`src/rtl/pulse_cmd_parser.sv`:
```
// Command-frame decoder for the pulse generator: builds staged timing values
// from UART bytes and publishes them all at once on commit, answering ACK/NAK.
module pulse_cmd_parser #(
  parameter int unsigned TIMEOUT_CYCLES = 1200000,
  parameter logic [7:0]  ACK_BYTE       = 8'h06,
  parameter logic [7:0]  NAK_BYTE       = 8'h15
) (
  input  logic        clk,
  input  logic        resetn,
  input  logic [7:0]  rx_data,
  input  logic        rx_valid,
  output logic [7:0]  tx_data,
  output logic        tx_valid,
  input  logic        tx_ready,
  output logic [31:0] period,
  output logic [15:0] p1width,
  output logic [15:0] delay,
  output logic [15:0] p2width,
  output logic [15:0] nut_del,
  output logic [7:0]  nut_wid,
  output logic [7:0]  pulse_block,
  output logic [15:0] pulse_block_off,
  output logic [7:0]  cpmg,
  output logic        block,
  output logic        rx_done,
  output logic        cmd_err
);

  localparam int TW = $clog2(TIMEOUT_CYCLES + 1);

  localparam logic [31:0] D_PERIOD  = 32'h0001_0000;
  localparam logic [15:0] D_P1WIDTH = 16'd30;
  localparam logic [15:0] D_DELAY   = 16'd200;
  localparam logic [15:0] D_P2WIDTH = 16'd60;
  localparam logic [15:0] D_NUT_DEL = 16'd100;
  localparam logic [7:0]  D_NUT_WID = 8'd100;
  localparam logic [7:0]  D_PBLOCK  = 8'd50;
  localparam logic [15:0] D_PB_OFF  = 16'd100;
  localparam logic [7:0]  D_CPMG    = 8'd4;
  localparam logic        D_BLOCK   = 1'b1;

  typedef enum logic [1:0] {S_IDLE, S_DATA, S_EXEC} state_t;

  state_t          state;
  logic [7:0]      opcode;
  logic [2:0]      remaining;
  logic [23:0]     shift;
  logic [TW-1:0]   tmo_cnt;

  logic [31:0] sh_period;
  logic [15:0] sh_p1width, sh_delay, sh_p2width, sh_nut_del, sh_pb_off;
  logic [7:0]  sh_nut_wid, sh_pblock, sh_cpmg;
  logic        sh_block;

  logic        exec_go;
  logic [7:0]  exec_op;
  logic [31:0] exec_val;

  function automatic logic [2:0] op_len(input logic [7:0] op);
    case (op)
      8'h01:                      op_len = 3'd4;
      8'h02, 8'h03, 8'h04, 8'h05,
      8'h08:                      op_len = 3'd2;
      8'h06, 8'h07, 8'h09, 8'h0A: op_len = 3'd1;
      default:                    op_len = 3'd0;
    endcase
  endfunction

  function automatic logic op_known(input logic [7:0] op);
    op_known = (op >= 8'h01 && op <= 8'h0A) || op == 8'h10 || op == 8'h11;
  endfunction

  // The frame's action is applied on the edge that enters EXEC, so the EXEC
  // cycle already shows the result (one-cycle latency from the last byte).
  always_comb begin
    exec_go  = 1'b0;
    exec_op  = rx_data;
    exec_val = {shift, rx_data};
    if (rx_valid) begin
      if (state == S_DATA) begin
        exec_op = opcode;
        exec_go = (remaining == 3'd1);
      end else begin
        exec_go = op_known(rx_data) && (op_len(rx_data) == 3'd0);
      end
    end
  end

  always_ff @(posedge clk) begin
    if (!resetn) begin
      state      <= S_IDLE;
      opcode     <= 8'h00;
      remaining  <= 3'd0;
      shift      <= 24'h0;
      tmo_cnt    <= '0;
      tx_data    <= 8'h00;
      tx_valid   <= 1'b0;
      rx_done    <= 1'b0;
      cmd_err    <= 1'b0;
      sh_period  <= D_PERIOD;   period          <= D_PERIOD;
      sh_p1width <= D_P1WIDTH;  p1width         <= D_P1WIDTH;
      sh_delay   <= D_DELAY;    delay           <= D_DELAY;
      sh_p2width <= D_P2WIDTH;  p2width         <= D_P2WIDTH;
      sh_nut_del <= D_NUT_DEL;  nut_del         <= D_NUT_DEL;
      sh_nut_wid <= D_NUT_WID;  nut_wid         <= D_NUT_WID;
      sh_pblock  <= D_PBLOCK;   pulse_block     <= D_PBLOCK;
      sh_pb_off  <= D_PB_OFF;   pulse_block_off <= D_PB_OFF;
      sh_cpmg    <= D_CPMG;     cpmg            <= D_CPMG;
      sh_block   <= D_BLOCK;    block           <= D_BLOCK;
    end else begin
      rx_done <= 1'b0;
      cmd_err <= 1'b0;
      if (tx_valid && tx_ready) tx_valid <= 1'b0;

      case (state)
        S_IDLE, S_EXEC: begin
          state   <= S_IDLE;
          tmo_cnt <= '0;
          if (rx_valid) begin
            if (!op_known(rx_data)) begin
              cmd_err  <= 1'b1;
              tx_valid <= 1'b1;
              tx_data  <= NAK_BYTE;
            end else if (op_len(rx_data) != 3'd0) begin
              opcode    <= rx_data;
              remaining <= op_len(rx_data);
              shift     <= 24'h0;
              state     <= S_DATA;
            end else begin
              state <= S_EXEC;
            end
          end
        end
        S_DATA: begin
          if (rx_valid) begin
            shift     <= exec_val[23:0];
            remaining <= remaining - 3'd1;
            tmo_cnt   <= '0;
            if (remaining == 3'd1) state <= S_EXEC;
          end else if (tmo_cnt == TW'(TIMEOUT_CYCLES)) begin
            tmo_cnt  <= '0;
            cmd_err  <= 1'b1;
            tx_valid <= 1'b1;
            tx_data  <= NAK_BYTE;
            state    <= S_IDLE;
          end else begin
            tmo_cnt <= tmo_cnt + TW'(1);
          end
        end
        default: state <= S_IDLE;
      endcase

      if (exec_go) begin
        case (exec_op)
          8'h01: sh_period  <= exec_val;
          8'h02: sh_p1width <= exec_val[15:0];
          8'h03: sh_delay   <= exec_val[15:0];
          8'h04: sh_p2width <= exec_val[15:0];
          8'h05: sh_nut_del <= exec_val[15:0];
          8'h06: sh_nut_wid <= exec_val[7:0];
          8'h07: sh_pblock  <= exec_val[7:0];
          8'h08: sh_pb_off  <= exec_val[15:0];
          8'h09: sh_cpmg    <= exec_val[7:0];
          8'h0A: sh_block   <= exec_val[0];
          8'h10: begin
            period          <= sh_period;
            p1width         <= sh_p1width;
            delay           <= sh_delay;
            p2width         <= sh_p2width;
            nut_del         <= sh_nut_del;
            nut_wid         <= sh_nut_wid;
            pulse_block     <= sh_pblock;
            pulse_block_off <= sh_pb_off;
            cpmg            <= sh_cpmg;
            block           <= sh_block;
            rx_done         <= 1'b1;
            tx_valid        <= 1'b1;
            tx_data         <= ACK_BYTE;
          end
          8'h11: begin
            sh_period  <= D_PERIOD;
            sh_p1width <= D_P1WIDTH;
            sh_delay   <= D_DELAY;
            sh_p2width <= D_P2WIDTH;
            sh_nut_del <= D_NUT_DEL;
            sh_nut_wid <= D_NUT_WID;
            sh_pblock  <= D_PBLOCK;
            sh_pb_off  <= D_PB_OFF;
            sh_cpmg    <= D_CPMG;
            sh_block   <= D_BLOCK;
            tx_valid   <= 1'b1;
            tx_data    <= ACK_BYTE;
          end
          default: ;
        endcase
      end
    end
  end

endmodule

```
`config.mk`:
```
export PLATFORM = asap7
export DESIGN_NAME = pulse_cmd_parser
export DESIGN_NICKNAME = d
export VERILOG_FILES = /design/src/rtl/pulse_cmd_parser.sv
export SDC_FILE = /design/constraint.sdc
export NUM_CORES = 1
export LEC_CHECK = 0
export BUFFER_PORTS_ARGS = -buffer_cell BUFx2_ASAP7_75t_R
export CAP_MARGIN = 40
export CORE_ASPECT_RATIO = 1.1
export CORE_MARGIN = 0.75
export CORE_UTILIZATION = 35
export CORNER = BC
export CTS_BUF_LIST = BUFx8_ASAP7_75t_R BUFx16f_ASAP7_75t_R
export CTS_CLUSTER_SIZE = 8
export DETAILED_ROUTE_END_ITERATION = 8
export GPL_TIMING_DRIVEN = 0
export PLACE_DENSITY = 0.65
export SYNTH_ARGS = -nofsm -noshare
export SYNTH_HDL_FRONTEND = slang
export SYNTH_SLANG_ARGS = --single-unit
```
`constraint.sdc`:
```
# times in ps, capacitances in fF
create_clock -name clk -period 250 [get_ports clk]
set_input_delay 50 -clock clk [delete_from_list [all_inputs] [get_ports clk]]
set_output_delay 50 -clock clk [all_outputs]
set_load 5 [all_outputs]
```
After elaboration in Yosys (flattened, before gate mapping)
Memory sizes are Yosys's and may differ from the RTL's.
Index checks and enable logic that the tools add are counted.
Widths: inputs -> output; s select.
{"block": "totals", "ramBits": 0, "ff_bits": 343, "romBits": 144, "n_memories": 3, "inputBits": 12, "latch_bits": 0}
{"block": "classes", "n_eq_ne": 24, "n_reduce_logical": 37, "n_mux": 64, "div": 0, "shift": 0, "mul": 0, "addsub": 2, "order_cmp": 2, "bitwise": 0}
{"memory": "(name not given)", "depth": 16, "word_bits": 3, "rd": 1, "rd_clocked_by_memory_dff": 0, "wr": 0, "line_no": "60", "text": "case (op)"}
{"memory": "(name not given)", "depth": 16, "word_bits": 3, "rd": 1, "rd_clocked_by_memory_dff": 0, "wr": 0, "line_no": "60"}
{"memory": "(name not given)", "depth": 16, "word_bits": 3, "rd": 1, "rd_clocked_by_memory_dff": 0, "wr": 0, "line_no": "60"}
{"operator": "$pmux 16 s2", "count": 5}
{"operator": "$mux 24", "count": 4}
{"operator": "$mux 8", "count": 8}
{"operator": "$pmux 32 s2", "count": 1}
{"operator": "$pmux 8 s2", "count": 4}
{"operator": "$pmux 24 s2", "count": 1}
{"operator": "$mux 21", "count": 2}
{"operator": "$pmux 21 s2", "count": 1}
{"operator": "$mux 3", "count": 13}
{"operator": "$eq 8x3->1 const B", "count": 4}
{"operator": "$eq 8x5->1 const B", "count": 4}
{"operator": "$reduce_and 2->1", "count": 13}
{"operator": "$eq 8x4->1 const B", "count": 3}
{"operator": "$reduce_bool 2->1", "count": 11}
{"operator": "$add 21x1->21 const B", "count": 1}
{"operator": "$eq 21x21->1 const B", "count": 1}
{"operator": "$eq 8x2->1 const B", "count": 2}
{"operator": "$mux 1", "count": 14}
{"operator": "$mux 2", "count": 6}
{"operator": "$eq 8x1->1 const B", "count": 1}
{"operator": "$ge 8x1->1 const B", "count": 1}
{"operator": "$le 8x4->1 const B", "count": 1}
{"operator": "$ne 2x2->1 const B", "count": 4}
{"operator": "$ne 3x2->1 const B", "count": 2}
{"operator": "16 further kinds", "count": 22}

Longest topological paths before layout
{"block": "depth", "ltp_word": 13, "mapped_depth": 11, "depth_no_buf": 6}

Least setup slack after synthesis
Ideal clock, no wire load.
{"block": "synth_path", "kind": "flip-flop to flip-flop", "from": "register state[1]", "to": "register period[15]", "arrival_ps": 253.3, "path_slack_ps": -18.5, "stages_incl_launch_ff": 12, "n_path_buf": 5, "cell_sequence": "DFFHQNx1 BUFx4f INVx5 OR5x1 AO221x1 BUFx3 OR4x1 BUFx6f BUFx6f BUFx12f NAND2x1 OA211x2"}
{"block": "synth_via", "elab_chain_len": 5, "elab_cells_between_ends": 7, "cone_classes": "2 x eq/ne; 4 x mux; 1 x reduce/logical"}
{"item": "start, declared", "line_no": "44", "text": "state_t state;"}
{"item": "start signal, assigned", "line_no": "91", "text": "state <= S_IDLE;"}
{"item": "start signal, assigned", "line_no": "117", "text": "state <= S_IDLE;"}
{"item": "start signal, assigned", "line_no": "128", "text": "state <= S_DATA;"}
{"item": "$eq 2x1->1 *", "line_no": "80", "text": "if (state == S_DATA) begin"}
{"item": "$mux 8", "line_no": "80"}
{"item": "$mux 8", "line_no": "79", "text": "if (rx_valid) begin"}
{"item": "$eq 8x5->1", "line_no": "154", "text": "case (exec_op)"}
{"item": "$reduce_and 2->1 (no line) *"}
{"item": "end signal, assigned", "line_no": "166", "text": "period <= sh_period;"}
{"item": "end, declared", "line_no": "15", "text": "output logic [31:0] period,"}
Every way passes the cells marked *; elsewhere a longest branch is shown, timed or not.
A chain may end at the register's enable or synchronous reset.

Final worst setup path
{"block": "layout_path", "from": "register state[1]", "to": "register sh_p1width[3]"}
{"block": "layout_via", "elab_chain_len": 6, "elab_cells_between_ends": 10, "cone_classes": "3 x eq/ne; 5 x mux; 2 x reduce/logical"}
{"item": "$eq 2x1->1 *", "line_no": "80"}
{"item": "$mux 8", "line_no": "80"}
{"item": "$mux 8", "line_no": "79"}
{"item": "$eq 8x5->1 / $eq 8x2->1 (equally long branches)", "line_no": "154"}
{"item": "$reduce_bool 2->1 (no line)"}
{"item": "$reduce_and 2->1 (no line)"}
{"item": "end signal, assigned", "line_no": "156", "text": "8'h02: sh_p1width <= exec_val[15:0];"}
{"item": "end, declared", "line_no": "51", "text": "logic [15:0] sh_p1width, sh_delay, sh_p2width, sh_nut_del, sh_pb_off;"}
Marked as above.

==> metrics.yaml <==
synth_top_area_cell: "DFFHQNx1"
hp-class: "primary input to flip-flop"
viasPerCell: 7.396
wl_m4_um: 515
power.switching_uw: 1029
cts_tree: "done"
wl_per_cell_um: 2.577
gp_congestion: 0.5684
clkTransAtPathRegs_ps: 8
p_per_area_mw_per_mm2: 18130
fin_area_um2: 268.0
pwr-share-clk_pct: 53.3
report.final.hold_viol_count: 0
fill_cells: 3028
drt_iter0_drc: 343
timing.rr.start: "state[1]"
slowest_stage: "DFFHQNx1"
seq_power_share_pct: 43.1
syn_nets: 1744
crit_type: "flip-flop to flip-flop"
wl_m3_um: 2869
rsz0062_at_grt: "true"
period_minus_slack_ps: 261.5
grt_overflow: 0
setup_viol: 137
worst_slack_ps: -11.52
fin_util_pct: 42.88
synth.avg_cell_area_um2: 0.1271
first_pass_iters: 4
yosysMostFrequentCell: "DFFHQNx1"
synth_cells: 1732
start_util_pct: 35.21
rows: 97
clock_latency_ps: 75
netlist_top_cells_area: "DFFHQNx1, OA211x2, NAND2x1, INVx1, AO21x1"
yosysSeqAreaShare_pct: 45.44
synth_cell_types: 34
tightest_slew_ps: 59.78
die_x_um: 25.41
p_int_uw: 3829
die_area_um2: 706.4
critPathMaxStageDelay_ps: 38
min_path_cells: 4
placed_area_um2: 238.0
critPathArrivalTime_ps: 326
cts_num_sinks: 343
worstRegToRegCells: 12
path_cells: "BUFx6f, INVx6, OR5x1, BUFx3, AOI211x1, BUFx3, BUFx6f, AOI22x1, BUFx6f, BUFx12f, OR4x1, OA21x2"
swShare_pct: 21.18
layout.nets: 2052
cts-buffers-inserted: 48
ant_nets: 0
ir_worst_vdd_v: 0.008558
core_area_um2: 625.1
seqCellArea_um2: 100.0
async_reset_ff_share_pct: 0
dp_hpwl_um: 4108
fin_skew_ps: 8.333
root_buffer: "BUFx8"
crit_path_start_kind: "flip-flop"
grt_pass1_wl_um: 8348
hp-start: "tx_ready"
crit_start: "state[1]"
hold_slack_ps: 6.630
outcome: "complete, but fails checks"
cp_common_cell: "BUFx6f"
drt-total-wl_um: 5760
synthTopCellsByCount: "DFFHQNx1, INVx1, OA211x2"
ios: 160
drive_above_1_share_pct: 40.91
grt_pass1_vias: 14910
critPathCaptureType: "flip-flop"
syn-cell-area_um2: 220.1
fmax_mhz: 3824
leakagePower_uw: 0.2009
max-slew-margin-rel_pct: 81.32
slew_viol_final: 0
grt.total_usage_pct: 9.440
fin_cells: 2235
m2_length_um: 2162
multi_input_area_um2: 98.68
yosys_most_used_dff: "DFFHQNx1"
synth_top_area_share_pct: 45.44
dr.max_layer_used: "M5"
ys_seq_elements: 343
critical_path.max_fanout: 8
critPathRequiredTime_ps: 314
cap_violations: 0
n_antenna_cell: 0
grt_max_degree: 20
dp.cells: 2083
fin_crit_sh_pct: 104.6
syn_to_final_growth_pct: 21.77
violations: "negative setup slack"
drc_errors: 0
ctsLongestPathBuffers: 3
pwr-share-comb_pct: 3.6
die_h_um: 27.80
htreeDepth: 2
io_buffers: 157
vias: 16530
yosysWarningCount: 1
pre_cts_slack_ps: -67.71
through the flow:
step           TNS [ps]  total power [µW]
3_3_place_gp     -13476              2284
4_1_cts          -782.5              4855
3_5_place_dp     -13559              2284
2_1_floorplan    -756.7              2247
6_report         -656.2              4858
5_1_grt           -1167              4950
cells in the final DEF (no fill, tap or decap), types with 16 or more instances in the layout:
| master | instances |
|---|---|
| AND2x2 | 73 |
| AND3x1 | 61 |
| AO21x1 | 128 |
| AOI21x1 | 27 |
| BUFx16f | 43 |
| BUFx2 | 217 |
| BUFx3 | 98 |
| BUFx6f | 42 |
| DFFHQNx1 | 343 |
| INVx1 | 287 |
| NAND2x1 | 200 |
| NOR2x1 | 42 |
| OA211x2 | 223 |
| OA21x2 | 46 |
| OR3x1 | 55 |
| OR4x1 | 16 |
final timing paths:
kind | end | slack (ps)
max | sh_p1width[3] | -12
min | tx_valid | 7
max reg2reg | sh_p1width[3] | -12
min reg2reg | tx_data[7] | 38
metal layers:
layer	up-vias	global-route usage, %
M1	6334	-
M2	9057	21.13
M3	941	19.75
M4	199	2.685
M5	0	2.291
M6	0	0
M7	-	0
worst max-delay path: cells and delay by family (launching register included):
kind / cells / cell delay (ps)
flip-flops: 1 / 38
buffers and inverters: 7 / 106
AO/OA/AOI/OAI: 3 / 45
AND/OR/NAND/NOR: 2 / 57
repair_timing:
action / 4_1_cts / 5_1_grt
endpoints found under the hold margin: 1 / 0
setup endpoints to repair: 259 / 263
hold buffers: 1 / 0
pin swaps: 20 / 82
setup buffers: 45 / 44
gates cloned: 6 / 9
gates resized for setup: 75 / 74
final cells by class:
class,instances,area share (%)
multi-input cells,974,36.82
clock buffers,48,5.472
well taps,194,2.111
inverters,290,4.798
clock inverters,3,0.2122
repair buffers,261,8.345
flip-flops and latches,343,37.32
plain buffers,122,4.928
registers in the layout, summed over array words and instances, names as in the netlist, 3 cells and up:
signal           flops
delay               16
pulse_block_off     16
sh_period           32
sh_pb_off           16
sh_pblock            8
period              32
p1width             16
nut_del             16
sh_nut_del          16
sh_delay            16
sh_p1width          16
sh_cpmg              8
remaining            3
opcode               8
tmo_cnt             21
tx_data              8
sh_nut_wid           8
pulse_block          8
nut_wid              8
shift               24
cpmg                 8
p2width             16
sh_p2width          16
cell families after synthesis:
family,count (synthesis),synth area share (%)
compound gates,457,22.77
xor+xnor,10,0.7286
buf+inv,415,10.48
flops,343,45.44
simple gates,507,20.59
power by group through the flow:
stage	clock network [µW]	logic, µW	registers [µW]
2_1_floorplan	0	106	2140
3_3_place_gp	0	142	2140
3_5_place_dp	0	143	2140
4_1_cts	2600	160	2090
5_1_grt	2680	182	2090
6_report	2590	176	2090
No activity file was read; power rests on OpenSTA's default activity.
